[src/rtl/tree_sum_accumulator_pkg.sv]
// Shared types, default widths and the scale/saturate helper for the
// tree-root accumulator.
package tree_acc_pkg;

   localparam int DEF_IN_WIDTH  = 38;
   localparam int DEF_ACC_WIDTH = 48;
   localparam int DEF_OUT_WIDTH = 32;

   // Side-pipeline tag that travels alongside a chunk through the adder tree.
   typedef struct packed {
      logic valid;
      logic first;
      logic last;
   } tree_tag_t;

   // Scaled/saturated result; value is held at 64 bits so one helper serves
   // any OUT_WIDTH up to 64.
   typedef struct packed {
      logic               sat;
      logic signed [63:0] value;
   } sat_res_t;

   // Arithmetic right shift by scale (rounds toward -inf), then clip to a
   // signed out_w-bit range. sat reports whether clipping happened.
   function automatic sat_res_t sat_shift(input logic signed [63:0] acc,
                                          input int                 scale,
                                          input int                 out_w);
      logic signed [63:0] r;
      logic signed [63:0] hi;
      logic signed [63:0] lo;
      sat_res_t           res;
      r         = acc >>> scale;
      hi        = (64'sd1 <<< (out_w - 1)) - 64'sd1;
      lo        = -hi - 64'sd1;
      res.sat   = 1'b0;
      res.value = r;
      if (r > hi) begin
         res.sat   = 1'b1;
         res.value = hi;
      end else if (r < lo) begin
         res.sat   = 1'b1;
         res.value = lo;
      end
      return res;
   endfunction

endpackage

[src/rtl/result_fifo.sv]
// Synchronous FIFO with a register-array head. The head entry is read
// straight out of the storage array, so it holds while not popped.
module result_fifo #(
   parameter int WIDTH = 33,
   parameter int DEPTH = 8
) (
   input  logic                       clk,
   input  logic                       arst_n,
   input  logic                       i_push,
   input  logic [WIDTH-1:0]           i_data,
   input  logic                       i_pop,
   output logic [WIDTH-1:0]           o_data,
   output logic                       o_valid,
   output logic [$clog2(DEPTH+1)-1:0] o_count
);

   localparam int CW = $clog2(DEPTH + 1);
   localparam int PW = (DEPTH > 1) ? $clog2(DEPTH) : 1;

   logic [WIDTH-1:0] r_mem [DEPTH];
   logic [PW-1:0]    r_wr;
   logic [PW-1:0]    r_rd;
   logic [CW-1:0]    r_count;
   logic             w_pop;
   logic             w_full;

   assign w_pop   = i_pop & (r_count != '0);
   assign w_full  = (r_count == CW'(DEPTH));
   assign o_data  = r_mem[r_rd];
   assign o_valid = (r_count != '0);
   assign o_count = r_count;

   // Storage, pointers and occupancy; simultaneous push and pop keep the count.
   always_ff @(posedge clk or negedge arst_n) begin
      if (!arst_n) begin
         for (int i = 0; i < DEPTH; i++) r_mem[i] <= '0;
         r_wr    <= '0;
         r_rd    <= '0;
         r_count <= '0;
      end else begin
         if (i_push) begin
            r_mem[r_wr] <= i_data;
            r_wr        <= (r_wr == PW'(DEPTH - 1)) ? '0 : r_wr + PW'(1);
         end
         if (w_pop) begin
            r_rd <= (r_rd == PW'(DEPTH - 1)) ? '0 : r_rd + PW'(1);
         end
         case ({i_push, w_pop})
            2'b10:   r_count <= r_count + CW'(1);
            2'b01:   r_count <= r_count - CW'(1);
            default: r_count <= r_count;
         endcase
      end
   end

   // The producer's credit scheme guarantees a free slot for every push.
   a_no_overflow: assert property (@(posedge clk) disable iff (!arst_n)
      !(i_push && w_full && !w_pop));

endmodule

[src/rtl/tree_sum_accumulator.sv]
// Root consumer of a fixed-latency adder tree. A {valid,first,last} side
// pipeline tracks chunks through the tree, the root sums are accumulated per
// result, and finished results are scaled, saturated and queued.
//
// Handshakes: the tree entry transfers a chunk on a cycle where
// in_valid & in_ready; the output transfers the FIFO head on a cycle where
// out_valid & out_ready. in_ready depends on registers only, and
// out_data/out_sat stay stable while out_valid & ~out_ready.
module tree_sum_accumulator
   import tree_acc_pkg::*;
#(
   parameter int IN_WIDTH     = DEF_IN_WIDTH,
   parameter int ACC_WIDTH    = DEF_ACC_WIDTH,
   parameter int OUT_WIDTH    = DEF_OUT_WIDTH,
   parameter int OUT_SCALE    = 0,
   parameter int TREE_LATENCY = 6,
   parameter int OUT_DEPTH    = 8
) (
   input  logic                        clk,
   input  logic                        arst_n_in,
   input  logic                        in_valid,
   input  logic                        in_first,
   input  logic                        in_last,
   output logic                        in_ready,
   input  logic signed [IN_WIDTH-1:0]  sum_in,
   output logic signed [OUT_WIDTH-1:0] out_data,
   output logic                        out_sat,
   output logic                        out_valid,
   input  logic                        out_ready
);

   localparam int CW = $clog2(OUT_DEPTH + 1);
   localparam int PW = $clog2(TREE_LATENCY + 1);

   tree_tag_t                   r_tag [TREE_LATENCY];
   logic signed [ACC_WIDTH-1:0] r_acc;

   tree_tag_t                   w_d;
   logic                        w_accept;
   logic signed [ACC_WIDTH-1:0] w_sum_ext;
   logic signed [ACC_WIDTH-1:0] w_acc_base;
   logic signed [ACC_WIDTH-1:0] w_acc_next;
   logic signed [63:0]          w_acc64;
   sat_res_t                    w_res;
   logic                        w_push;
   logic                        w_pop;
   logic [OUT_WIDTH:0]          w_fifo_din;
   logic [OUT_WIDTH:0]          w_fifo_dout;
   logic [CW-1:0]               w_fifo_count;
   logic [PW-1:0]               w_pend;

   assign w_accept   = in_valid & in_ready;
   assign w_d        = r_tag[TREE_LATENCY-1];
   assign w_sum_ext  = ACC_WIDTH'(sum_in);
   assign w_acc_base = w_d.first ? '0 : r_acc;
   assign w_acc_next = w_acc_base + w_sum_ext;
   assign w_acc64    = 64'(w_acc_next);
   assign w_res      = sat_shift(w_acc64, OUT_SCALE, OUT_WIDTH);
   assign w_push     = w_d.valid & w_d.last;
   assign w_fifo_din = {w_res.sat, w_res.value[OUT_WIDTH-1:0]};
   assign w_pop      = out_valid & out_ready;
   assign out_data   = w_fifo_dout[OUT_WIDTH-1:0];
   assign out_sat    = w_fifo_dout[OUT_WIDTH];

   // Side pipeline: always shifts; a refused in_valid enters as an empty slot.
   always_ff @(posedge clk or negedge arst_n_in) begin
      if (!arst_n_in) begin
         for (int i = 0; i < TREE_LATENCY; i++) r_tag[i] <= '0;
      end else begin
         r_tag[0] <= tree_tag_t'{w_accept, in_first & w_accept, in_last & w_accept};
         for (int i = 1; i < TREE_LATENCY; i++) r_tag[i] <= r_tag[i-1];
      end
   end

   // Accumulator: restart on a first beat, otherwise add onto the running sum.
   always_ff @(posedge clk or negedge arst_n_in) begin
      if (!arst_n_in) begin
         r_acc <= '0;
      end else if (w_d.valid) begin
         r_acc <= w_acc_next;
      end
   end

   // Results still inside the tree already own a FIFO slot.
   always_comb begin
      w_pend = '0;
      for (int i = 0; i < TREE_LATENCY; i++) begin
         if (r_tag[i].valid && r_tag[i].last) w_pend = w_pend + PW'(1);
      end
   end

   assign in_ready = (32'(w_fifo_count) + 32'(w_pend)) < 32'(OUT_DEPTH - 1);

   result_fifo #(
      .WIDTH (OUT_WIDTH + 1),
      .DEPTH (OUT_DEPTH)
   ) u_result_fifo (
      .clk     (clk),
      .arst_n  (arst_n_in),
      .i_push  (w_push),
      .i_data  (w_fifo_din),
      .i_pop   (w_pop),
      .o_data  (w_fifo_dout),
      .o_valid (out_valid),
      .o_count (w_fifo_count)
   );

   // The saturated value must be representable in OUT_WIDTH bits.
   a_res_fits: assert property (@(posedge clk) disable iff (!arst_n_in)
      w_push |-> (w_res.value == 64'(signed'(w_res.value[OUT_WIDTH-1:0]))));

endmodule
[config.mk]
export PLATFORM = ihp-sg13g2
export DESIGN_NAME = tree_sum_accumulator
export DESIGN_NICKNAME = d
export VERILOG_FILES = /design/src/rtl/tree_sum_accumulator_pkg.sv /design/src/rtl/result_fifo.sv /design/src/rtl/tree_sum_accumulator.sv
export SDC_FILE = /design/constraint.sdc
export NUM_CORES = 1
export LEC_CHECK = 0
export BUFFER_PORTS_ARGS = -buffer_cell sg13g2_buf_2
export CAP_MARGIN = 30
export CORE_UTILIZATION = 59
export CTS_CLUSTER_DIAMETER = 50
export DETAILED_ROUTE_END_ITERATION = 7
export PLACE_DENSITY = 0.84
export SLEW_MARGIN = 25
export SYNTH_ARGS = -nofsm -noshare
export SYNTH_HDL_FRONTEND = slang
export SYNTH_SLANG_ARGS = --single-unit
[constraint.sdc]
create_clock -name clk -period 3.18 [get_ports clk]
set_input_delay 0.318 -clock clk [delete_from_list [all_inputs] [get_ports clk]]
set_output_delay 0.318 -clock clk [all_outputs]
set_load 0.005 [all_outputs]
# [After elaboration in Yosys (flattened, before gate mapping)]
# Index checks and enable logic that the tools add are counted.
[word_totals] ramBits=0 output_inout_bits=35 latchBits=0 n_memories=0 ff_bits=340 inputBits=44 rom_bits=0
[classes] n_reduce_logical=9 mux=18 n_addsub=11 div=0 n_lt_le_gt_ge=6 n_shift=0 multipliers=0 bitwise_logic=8 n_eq_ne=4
[op_table] cell="264-bit bitwise mux" n=1
[op_table] cell="65-bit 2-to-1 mux" n=2
[op_table] cell="33-bit binary-select mux with 3-bit select" n=1
[op_table] cell="33-bit demux with 3-bit select" n=1
[op_table] cell="33-bit 2-to-1 mux" n=3
[op_table] cell="48-bit by 38-bit adder with 48-bit output" n=1
[op_table] cell="48-bit by 32-bit > comparator with 1-bit output (second input constant)" n=1
[op_table] cell="48-bit by 32-bit < comparator with 1-bit output (second input constant)" n=1
[op_table] cell="48-bit 2-to-1 mux" n=1
[op_table] cell="3-bit by 1-bit adder with 3-bit output (second input constant)" n=7
[op_table] cell="3-bit 2-to-1 mux" n=7
[op_table] cell="4-bit >= comparator (second input constant)" n=2
[op_table] cell="3-bit NOT with 4-bit output" n=2
[op_table] cell="4-bit case mux with 2 select lines" n=1
[op_table] cell="1-bit logical AND" n=7
[op_table] cell="1-bit bitwise AND" n=6
[op_table] cell="3-bit == test (second input constant)" n=2
[op_table] cell="4-bit by 3-bit adder with 5-bit output" n=1
[op_table] cell="5-bit by 3-bit < comparator with 1-bit output (second input constant)" n=1
[op_table] cell="4-bit by 1-bit adder with 4-bit output (second input constant)" n=1
[op_table] cell="4-bit by 1-bit < comparator with 1-bit output (second input constant)" n=1
[op_table] cell="4-bit nonzero test" n=1
[op_table] cell="4-bit by 1-bit subtractor with 4-bit output (second input constant)" n=1
[op_table] cell="2-bit by 1-bit == test with 1-bit output (second input constant)" n=1
[op_table] cell="3 further kinds" n=3

# [Depth between registers and ports, before layout]
# Gate-level depths: netlist (run 1).
[depth] depth_word=16 mapped_depth=22 ltp_nobuf=13

# [Modules after synthesis]
# A second synthesis (run 1) with hierarchy kept.
[hier_totals] cells_unflattened=1990 area_unflattened_um2=37798.5
[by_module_without_submodules] module="result_fifo" seq_area_each_um2=13422.9 cells_per_inst=778 instances=1 area_per_inst_um2=23131.7
[by_module_without_submodules] module="tree_sum_accumulator" seq_area_each_um2=3233.3 cells_per_inst=1212 instances=1 area_per_inst_um2=14666.7

# [Worst setup path after synthesis (run 1)]
# No wires, ideal clock.
[synth_path] path_kind="input to register" startpoint="input sum_in[20]" endpoint="register u_result_fifo.r_mem[228] (netlist bit)" arrival_ns=2.428 stages=21 setup_slack_ns=0.622 t_required_ns=3.050 n_path_buf=8 path_cell_list="buf_8 or2_1 buf_8 o21ai_1 a221oi_1 nand3_1 buf_4 nor4_2 a221oi_1 buf_4 o21ai_1 buf_4 xnor2_1 nand3_1 or4_1 o21ai_1 buf_8 buf_16 nand2_2 buf_8 o21ai_1"
[synth_between] elab_chain_len=5 elab_cells_between_ends=6 classes_between="1 x add/sub; 2 x order compare; 3 x mux"
[synth_lines] item="from (decl)" line_no="tree_sum_accumulator.sv:25" rtl="input logic signed [IN_WIDTH-1:0] sum_in,"
[synth_lines] item="48-bit by 38-bit adder with 48-bit output (*)" line_no="tree_sum_accumulator.sv:56" rtl="assign w_acc_next = w_acc_base + w_sum_ext;"
[synth_lines] item="48-bit by 32-bit < comparator with 1-bit output" line_no="tree_sum_accumulator_pkg.sv:40" rtl="end else if (r < lo) begin"
[synth_lines] item="65-bit 2-to-1 mux" line_no="tree_sum_accumulator_pkg.sv:40"
[synth_lines] item="65-bit 2-to-1 mux (*)" line_no="tree_sum_accumulator_pkg.sv:37" rtl="if (r > hi) begin"
[synth_lines] item="264-bit bitwise mux (*)" line_no="result_fifo.sv:42" rtl="r_mem[r_wr] <= i_data;"
[synth_lines] item="to (signal, indexed assignment)" line_no="result_fifo.sv:42"
[synth_lines] item="to (decl)" line_no="result_fifo.sv:20" rtl="logic [WIDTH-1:0] r_mem [DEPTH];"
# Every way passes the cells marked *; elsewhere a longest branch is shown, timed or not.
# A chain may end at the register's enable or synchronous reset.

# [Worst setup path after layout (run 1)]
[layout_path] startpoint="register r_acc[12]" endpoint="register u_result_fifo.r_mem[133] (netlist bit)"
[layout_between] elab_chain_len=6 elab_cells_between_ends=7 classes_between="1 x add/sub; 2 x order compare; 4 x mux"
[layout_lines] item="from (decl)" line_no="tree_sum_accumulator.sv:36" rtl="logic signed [ACC_WIDTH-1:0] r_acc;"
[layout_lines] item="from (signal assigned)" line_no="tree_sum_accumulator.sv:80" rtl="r_acc <= w_acc_next;"
[layout_lines] item="48-bit 2-to-1 mux (*)" line_no="tree_sum_accumulator.sv:55" rtl="assign w_acc_base = w_d.first ? '0 : r_acc;"
[layout_lines] item="48-bit by 38-bit adder with 48-bit output (*)" line_no="tree_sum_accumulator.sv:56"
[layout_lines] item="48-bit by 32-bit < comparator with 1-bit output" line_no="tree_sum_accumulator_pkg.sv:40"
[layout_lines] item="65-bit 2-to-1 mux" line_no="tree_sum_accumulator_pkg.sv:40"
[layout_lines] item="65-bit 2-to-1 mux (*)" line_no="tree_sum_accumulator_pkg.sv:37"
[layout_lines] item="264-bit bitwise mux (*)" line_no="result_fifo.sv:42"
# Marked as above.

==> results of run 1 <==
==> path summary, 6_finish.rpt <==
| path | from | end | slack [ns] | cells after the start |
|---|---|---|---|---|
| setup / recovery | r_acc[12] | u_result_fifo.r_mem[133] | 0.15 | 19 |
| hold / removal | in_last | r_tag[15] | 0.13 | 2 |
| setup reg to reg | r_acc[12] | u_result_fifo.r_mem[133] | 0.15 | 19 |
| hold reg to reg | r_tag[13] | r_tag[10] | 0.19 | 0 |
| max in group asynchronous | arst_n_in | r_acc[9] | 1.93 | 5 |
| min in group asynchronous | arst_n_in | r_tag[17] | 0.24 | 1 |
==> area by class of cell <==
cell class / instances / area [um^2]
Timing Repair Buffer: 469 / 3910
Sequential cell: 340 / 16700
Inverter: 77 / 421
Fill cell: 3060 / 23600
Clock buffer: 76 / 3080
Clock inverter: 21 / 163
Multi-Input combinational cell: 1761 / 19400
==> per-stage QoR <==
stage                     instances  cell area (um^2)  utilization  setup TNS (ns)
after floorplan                2501             40500            -               0
after global placement         2615             40000        0.595          -0.676
after detailed placement       2615             40000        0.595           -7.09
after CTS                      2712             43300        0.644               0
after global routing           2744             43600        0.649           -1.20
final                          2744             43600        0.649               0
==> layout by cell type (no fill, tap or decap), types with 10 or more instances in the layout <==
master and n:
mux4_1 66, buf_16 59, and4_1 11, dfrbpq_1 338
buf_8 29, nor3_1 57, a21oi_1 303, nor2_1 150
a21oi_2 10, a22oi_1 79, xnor2_1 77, buf_2 120
nor2b_1 80, nand2_1 103, nand2_2 14, inv_1 82
a21o_1 21, nand3_1 45, buf_1 324, and3_1 16
and2_1 84, a221oi_1 26, nand4_1 12, nor4_1 11
nand2b_1 60, or2_1 36, inv_2 10, mux2_1 62
buf_4 13, o21ai_1 355, xor2_1 27, nor2_2 20
==> logic make-up after synthesis <==
kind of cell / count (synthesis) / share of synthesized area
compound gates: 794 / 0.187
flops: 340 / 0.411
simple gates: 735 / 0.163
mux: 128 / 0.0899
buf+inv: 400 / 0.112
xor+xnor: 104 / 0.0373
==> flip-flops by register name, summed over array words and instances (netlist names) <==
name	flops
u_result_fifo.r_mem	264
r_acc	48
r_tag	18
u_result_fifo.o_count	4
u_result_fifo.r_rd	3
u_result_fifo.r_wr	3
==> critical path: stages (launching register included) <==
cell	delay (ns)
dfrbpq_1	0.25
nor2b_2	0.17
a22oi_1	0.10
o21ai_1	0.22
buf_1	0.15
o21ai_1	0.14
nor2_2	0.10
buf_1	0.12
a221oi_1	0.09
buf_2	0.11
o21ai_1	0.17
buf_2	0.14
a21o_1	0.07
and4_1	0.19
nand3_1	0.11
o21ai_1	0.17
buf_4	0.18
buf_1	0.09
nand2_2	0.14
o21ai_1	0.18
==> per-layer routing <==
layer / up-vias / GRT usage / wire length, um
Metal1: 9469 / - / -
Metal2: 9425 / 0.331 / 43600
Metal3: 1237 / 0.183 / 36200
Metal4: 17 / 0.0128 / 8270
Metal5: - / 0 / 132
==> report_power, final <==
group	internal, W	switching [W]
Sequential	0.00842	0.000959
Clock	0.00310	0.00147
Combinational	0.00393	0.00479
==> repair_timing <==
item                       in CTS  in global routing
gates resized for setup         3                 18
setup buffers                   0                 33
hold buffers                    0                  0
setup endpoints to repair      49                256
pin swaps                       0                 26
==> flow_metrics.env, run 1 <==
export IMPL_diodes=0
export IMPL_grt_pass1_vias=19153
export IMPL_max_freq_ghz=0.330
export IMPL_worst_pin_slew_ns=0.509
export IMPL_start_kind="flop"
export IMPL_die_h_um=297
export IMPL_clk_latency_ns=0.35
export IMPL_setup_viol=0
export IMPL_skew_ns=0.0200
export IMPL_netlist_instances=2501
export IMPL_cts_root_buf="buf_8"
export IMPL_cts_buffers=65
export IMPL_drt_wirelength_per_cell_um=32.2
export IMPL_cts_tree="built"
export IMPL_h_tree_depth=3
export IMPL_portBuffers=78
export IMPL_ant_nets=0
export IMPL_fin_ws_ns=0.151
export IMPL_grt_max_degree=9
export IMPL_synth_net_count=2545
export IMPL_pre_cts_ws_ns=-0.162
export IMPL_clk_pin_slew_ns=0.03
export IMPL_synth_seq_cells=340
export IMPL_cp_required_ns=3.37
export IMPL_post_synth_top_count_cell="o21ai_1"
export IMPL_via_per_inst=7.34
export IMPL_hold_slack_ns=0.129
export IMPL_place_congestion=0.516
export IMPL_dp_hpwl_um=66200
export IMPL_critPathCaptureType="flop"
export IMPL_rows=68
export IMPL_fin_nets=2758
export IMPL_ir_drop_mv=6.29
export IMPL_synth_commonest_cells="o21ai_1, dfrbpq_1, a21oi_1"
export IMPL_slew_viol_final=0
export IMPL_start_util=0.602
export IMPL_grt_first_pass_wirelength_um=136000
export IMPL_hold_class="in -> reg"
export IMPL_grt_ovfl_total=0
export IMPL_antenna_found_initial=0
export IMPL_die_x_um=297
export IMPL_yosysSeqAreaShare=0.411
export IMPL_synth_top_area_frac=0.411
export IMPL_path_max_fanout=8
export IMPL_tap_cells=0
export IMPL_dieArea_um2=88200
export IMPL_synth_area_um2=40500
export IMPL_synth_flop_cell="dfrbpq_1"
export IMPL_drt_pass1_iter_count=5
export IMPL_routed_wl_um=88200
export IMPL_drive_gt1_frac=0.110
export IMPL_area_delta_synth_final_pct=7.68
export IMPL_core_um2=67200
export IMPL_outcome="complete, no violations"
export IMPL_arrival_ns=3.22
export IMPL_synth_warning_count=1
export IMPL_powerDensity_nw_per_um2=520
export IMPL_via_count=20148
export IMPL_avgSynthCellArea_um2=16.2
export IMPL_synth_top_area_cell="dfrbpq_1"
export IMPL_drc=0
export IMPL_critPathKind="reg -> reg"
export IMPL_cts_sinks=340
export IMPL_maxCapViolCount=0
export IMPL_synth_area_leaders="dfrbpq_1, o21ai_1, a21oi_1"
export IMPL_fanout_violations=0
export IMPL_min_period_ns=3.03
export IMPL_clockBufferDepth=3
export IMPL_leakage_nw=1830
export IMPL_finalHoldViolCount=0
export IMPL_finalPower_w=0.0227
export IMPL_fin_crit_sh=0.953
export IMPL_synth_cell_types=40
export IMPL_drt_iter0_markers=1931
export IMPL_slew_headroom=0.797
export IMPL_io_pins=79
export IMPL_grt_use_total=0.128
(Power assumes the default switching activity.)
==> run 2, diff against run 1 <==
Settings changed: PLACE_DENSITY 0.84 to 0.78.
==> flow_metrics.env, run 2 (same netlist as run 1, synthesis figures left out) <==
export IMPL_clockBufferDepth=3
export IMPL_via_per_inst=7.22
export IMPL_min_period_ns=3.08
export IMPL_clk_latency_ns=0.35
export IMPL_wirelength_metal2_um=43900
export IMPL_grt_first_pass_wirelength_um=133000
export IMPL_cellInternalPower_w=0.0155
export IMPL_ir_drop_mv=7.33
export IMPL_wl_metal3_um=35800
export IMPL_largest_reg_flops=264
export IMPL_cts_tree="built"
export IMPL_fin_nets=2756
export IMPL_layout_common_cells="o21ai_1, dfrbpq_1, buf_1"
export IMPL_grt_max_degree=9
export IMPL_switching_share=0.315
export IMPL_hold_slack_ns=0.125
export IMPL_cts_root_buf="buf_8"
export IMPL_drt_pass1_iter_count=7
export IMPL_ff_latch_area_um2=16700
export IMPL_fanout_violations=0
export IMPL_finalPower_w=0.0226
export IMPL_grt_ovfl_total=0
export IMPL_rows=68
export IMPL_via_count=19764
export IMPL_antenna_found_initial=0
export IMPL_critPathKind="reg -> reg"
export IMPL_die_x_um=297
export IMPL_p_comb_frac=0.384
export IMPL_place_congestion=0.507
export IMPL_cp_required_ns=3.38
export IMPL_fin_crit_sh=0.968
export IMPL_drt_wirelength_per_cell_um=31.3
export IMPL_start_util=0.602
export IMPL_stdcell_count=2739
export IMPL_clkPwrFrac=0.201
export IMPL_dp_hpwl_um=65600
export IMPL_drt_iter0_markers=1695
export IMPL_layout_commonest_cell="o21ai_1"
export IMPL_clk_pin_slew_ns=0.03
export IMPL_worst_pin_slew_ns=0.526
export IMPL_core_um2=67200
export IMPL_cts_sinks=340
export IMPL_reg_top3="u_result_fifo.r_mem: 264 flops, r_acc: 48 flops, r_tag: 18 flops"
export IMPL_portBuffers=78
export IMPL_drc=0
export IMPL_max_freq_ghz=0.325
export IMPL_start_kind="flop"
export IMPL_arrival_ns=3.28
export IMPL_outcome="complete, no violations"
export IMPL_path_max_fanout=8
export IMPL_slew_headroom=0.790
export IMPL_dieArea_um2=88200
export IMPL_grt_pass1_vias=18923
export IMPL_metal4_wirelength_um=5990
export IMPL_dp_cells=2616
export IMPL_die_h_um=297
export IMPL_io_pins=79
export IMPL_fin_tns_setup_ns=0
export IMPL_nFillCells=3209
export IMPL_diodes=0
export IMPL_p_sw_w=0.00712
export IMPL_cts_buffers=63
export IMPL_multi_input_area_um2=19400
export IMPL_slew_viol_final=0
export IMPL_area_delta_synth_final_pct=7.60
export IMPL_critPathCaptureType="flop"
export IMPL_fin_ws_ns=0.102
export IMPL_hold_class="in -> reg"
export IMPL_power_frac_seq=0.415
export IMPL_h_tree_depth=3
export IMPL_hold_buffers=0
export IMPL_routed_wl_um=85800
export IMPL_drive_gt1_frac=0.110
export IMPL_tap_cells=0
export IMPL_grt_use_total=0.124
export IMPL_setup_viol=0
export IMPL_skew_ns=0.0161
export IMPL_pre_cts_ws_ns=-0.232
export IMPL_powerDensity_nw_per_um2=519
export IMPL_maxCapViolCount=0
export IMPL_finalHoldViolCount=0
export IMPL_leakage_nw=1810
export IMPL_top_register="u_result_fifo.r_mem"
export IMPL_ant_nets=0
## run 2: per-layer routing
layer   vias up  global-route usage  share of wire
Metal1     9454                   -              -
Metal2     9350               0.320           0.51
Metal3      942               0.184           0.42
Metal4       18             0.00565          0.070
Metal5        -                   0         0.0014
## run 2: final cells by class
class                      instances  share of cell area
clock inverter                    15             0.00254
sequential                       340               0.382
timing repair buffer             469              0.0906
inverter                          77             0.00966
multi-input combinational       1761               0.444
clock buffer                      77              0.0706
## run 2: metrics by stage
stage	instance area, um^2	utilization
6_report	43600	0.648
5_1_grt	43600	0.648
4_1_cts	43300	0.644
3_5_place_dp	40100	0.596
3_3_place_gp	40100	0.596
2_1_floorplan	40500	-
## run 2: worst paths after layout
kind	startpoint	endpoint	slack, ns	depth (start not counted)
setup / recovery	r_acc[8]	u_result_fifo.r_mem[144]	0.10	19
hold / removal	in_last	r_tag[15]	0.12	2
setup reg to reg	r_acc[8]	u_result_fifo.r_mem[144]	0.10	19
hold reg to reg	r_tag[7]	r_tag[4]	0.19	0
max in group asynchronous	arst_n_in	u_result_fifo.r_mem[1]	1.95	5
min in group asynchronous	arst_n_in	u_result_fifo.r_rd[2]	0.41	2
## run 2: timing repair
item                       CTS  global route
pin swaps                    3            19
gates resized for setup      4            14
hold endpoints to repair     0             0
cloned                       0             0
setup endpoints to repair  245           240
setup buffers                6            25
## run 2: critical path: stages, from the launching register on
cell,delay (ns)
dfrbpq_2,0.23
xor2_1,0.14
a22oi_1,0.07
o21ai_1,0.30
nand4_1,0.18
o21ai_1,0.12
buf_2,0.13
a221oi_1,0.11
buf_8,0.12
o21ai_1,0.16
buf_1,0.16
a21o_1,0.09
nand4_1,0.11
buf_1,0.16
buf_1,0.13
or2_1,0.11
a21oi_1,0.25
buf_4,0.23
a21oi_1,0.06
o21ai_1,0.07
## run 2: power groups by stage
stage | Combinational, W | Sequential (W) | Clock (W)
final | 0.00869 | 0.00939 | 0.00455
after global routing | 0.00949 | 0.00953 | 0.00471
after CTS | 0.00854 | 0.00936 | 0.00455
after detailed placement | 0.00844 | 0.00939 | 0
after global placement | 0.00817 | 0.00930 | 0
after floorplan | 0.00742 | 0.00883 | 0
==> run 3, diff against run 2 <==
Settings changed: ABC_AREA set to 1, PLACE_DENSITY 0.78 to 0.79.
==> flow_metrics.env, run 3 <==
export IMPL_antenna_found_initial=0
export IMPL_layout_commonest_cell="nand2_2"
export IMPL_powerDensity_nw_per_um2=477
export IMPL_clk_pin_slew_ns=0.03
export IMPL_avgSynthCellArea_um2=15.3
export IMPL_clkPwrFrac=0.228
export IMPL_cp_required_ns=3.40
export IMPL_grt_ovfl_total=0
export IMPL_die_x_um=284
export IMPL_io_pins=79
export IMPL_cts_sinks=340
export IMPL_ant_nets=0
export IMPL_yosysSeqAreaShare=0.454
export IMPL_synth_commonest_cells="nand2_2, nand2_1, dfrbpq_1"
export IMPL_hold_start="in_first"
export IMPL_r2r_slack_ns=0.004
export IMPL_drt_pass1_iter_count=7
export IMPL_cts_root_buf="buf_8"
export IMPL_leakage_nw=1540
export IMPL_slew_viol_final=0
export IMPL_fin_util=0.678
export IMPL_p_comb_frac=0.401
export IMPL_grt_use_total=0.120
export IMPL_clockBufferDepth=3
export IMPL_synth_top_area_frac=0.454
export IMPL_routed_wl_um=75100
export IMPL_drive_gt1_frac=0.316
export IMPL_synth_warning_count=1
export IMPL_rows=65
export IMPL_slew_headroom=0.740
export IMPL_cts_tree="built"
export IMPL_power_frac_seq=0.371
export IMPL_via_count=16829
export IMPL_post_synth_top_count_cell="nand2_2"
export IMPL_worst_pin_slew_ns=0.652
export IMPL_portBuffers=78
export IMPL_slowest_stage="dfrbpq_2"
export IMPL_area_delta_synth_final_pct=13.0
export IMPL_hold_depth=2
export IMPL_grt_max_degree=9
export IMPL_critPathCaptureType="flop"
export IMPL_die_h_um=284
export IMPL_synth_flop_cell="dfrbpq_1"
export IMPL_slowest_delay_ns=0.23
export IMPL_hold_class="in -> reg"
export IMPL_crit_top_cell="nand2_2"
export IMPL_max_freq_ghz=0.315
export IMPL_hold_buffers=0
export IMPL_critPathKind="reg -> reg"
export IMPL_synth_area_um2=36600
export IMPL_stdcell_count=2714
export IMPL_tap_cells=0
export IMPL_grt_first_pass_wirelength_um=116000
export IMPL_dp_cells=2595
export IMPL_cellInternalPower_w=0.0132
export IMPL_p_sw_w=0.00658
export IMPL_rsz0062_at_grt="true"
export IMPL_maxCapViolCount=0
export IMPL_setup_viol=0
export IMPL_ff_latch_area_um2=16700
export IMPL_multi_input_area_um2=16800
export IMPL_synth_top_area_cell="dfrbpq_1"
export IMPL_synth_area_leaders="dfrbpq_1, nand2_2, nand2_1"
export IMPL_drt_iter0_markers=1095
export IMPL_grt_pass1_vias=17087
export IMPL_synth_net_count=2439
export IMPL_finalPower_w=0.0197
export IMPL_outcome="complete, no violations"
export IMPL_r2r_end="u_result_fifo.r_mem[149]"
export IMPL_arrival_ns=3.40
export IMPL_ir_drop_mv=29.5
export IMPL_dp_hpwl_um=56200
export IMPL_start_util=0.600
export IMPL_skew_ns=0.0123
export IMPL_h_tree_depth=3
export IMPL_cts_buffers=62
export IMPL_pre_cts_ws_ns=-0.104
export IMPL_dieArea_um2=80800
export IMPL_fanout_violations=0
export IMPL_reg_top3="u_result_fifo.r_mem: 264 flops, r_acc: 48 flops, r_tag: 18 flops"
export IMPL_via_per_inst=6.20
export IMPL_synth_seq_cells=340
export IMPL_synth_cell_types=32
export IMPL_diodes=0
export IMPL_clk_latency_ns=0.34
export IMPL_drt_wirelength_per_cell_um=27.7
export IMPL_fin_nets=2727
export IMPL_reg2regPathDepth=45
export IMPL_switching_share=0.333
export IMPL_start_kind="flop"
export IMPL_min_period_ns=3.18
export IMPL_top_register="u_result_fifo.r_mem"
export IMPL_finalHoldViolCount=0
export IMPL_fin_ws_ns=0.00379
export IMPL_core_um2=61100
export IMPL_layout_common_cells="nand2_2, nand2_1, dfrbpq_1"
export IMPL_largest_reg_flops=264
export IMPL_netlist_instances=2395
export IMPL_path_max_fanout=8
export IMPL_nFillCells=2866
export IMPL_hold_end="r_tag[16]"
export IMPL_fin_crit_sh=0.999
export IMPL_worstReg2RegStart="r_tag[1]"
export IMPL_drc=0
export IMPL_place_congestion=0.500
==> run 3: cell count changes in the layout (fill, tap and decap cells not counted), sizes merged, moves of 68 or more <==
| cell | delta |
|---|---|
| o21ai | -284 |
| and2 | -68 |
| buf | -79 |
| nand2 | +862 |
| inv | +122 |
| a21oi | -165 |
==> run 3: worst max path at each step <==
stage	start	end	slack, ns	cells after the start
6_report	r_tag[1]	u_result_fifo.r_mem[149]	0.004	45
2_1_floorplan	sum_in[0]	u_result_fifo.r_mem[134]	0.23	42
5_1_grt	r_tag[1]	u_result_fifo.r_mem[149]	-0.31	44
4_1_cts	r_tag[1]	u_result_fifo.r_mem[112]	-0.006	43
3_5_place_dp	sum_in[0]	u_result_fifo.r_mem[111]	-0.10	43
3_3_place_gp	sum_in[0]	u_result_fifo.r_mem[111]	-0.02	42
==> run 3: what timing repair did <==
item | 4_1_cts | 5_1_grt
pin swaps | 8 | 18
gates resized for setup | 5 | 42
setup buffers | 8 | 16
gates cloned | 0 | 0
setup endpoints to repair | 248 | 256
==> run 3: power groups by stage <==
stage | clock network (W) | logic [W] | registers (W)
floorplan | 0 | 0.00582 | 0.00721
global placement | 0 | 0.00717 | 0.00731
detailed placement | 0 | 0.00729 | 0.00734
CTS | 0.00449 | 0.00756 | 0.00731
global route | 0.00465 | 0.00862 | 0.00739
finish | 0.00450 | 0.00793 | 0.00732
==> run 3: through the flow <==
step	setup TNS (ns)	hold WS [ns]	instance area [um^2]
CTS	-0.0204	0.0871	41000
global route	-62.72	0.0864	41400
finish	0	0.127	41400
global placement	-0.209	0.186	37600
detailed placement	-11.12	0.184	37600
floorplan	0	0.184	36600
==> run 3: final cells by class <==
| type | instances | area share |
|---|---|---|
| clock buffers | 71 | 0.0725 |
| multi-input cells | 1693 | 0.406 |
| flip-flops and latches | 340 | 0.402 |
| repair buffers | 396 | 0.0889 |
| clock inverters | 24 | 0.00443 |
| inverters | 190 | 0.0253 |
==> run 3: per-layer routing <==
layer	part of all wire	track usage	wire [um]	up-vias
Metal4	0.044	0.00106	3280	11
Metal1	-	-	-	8434
Metal2	0.50	0.291	37600	7865
Metal3	0.45	0.197	34000	519
Metal5	0.0014	0	106	-
==> run 3: critical path: cells and delay by family, from the launching register on <==
family,cells,cell delay (ns)
XOR/XNOR,1,0.09
flip-flops,1,0.23
buffers and inverters,5,0.43
AND/OR/NAND/NOR,38,2.11
AO/OA/AOI/OAI,1,0.17
==> run 3: cell families (layout without fill, tap and decap cells) <==
family,after synthesis,in the layout,synth area share
buffers and inverters,362,681,0.0901
flip-flops,340,340,0.454
multiplexers,38,38,0.0188
AO/OA/AOI/OAI,319,319,0.0898
AND/OR/NAND/NOR,1271,1271,0.321
XOR/XNOR,65,65,0.0257
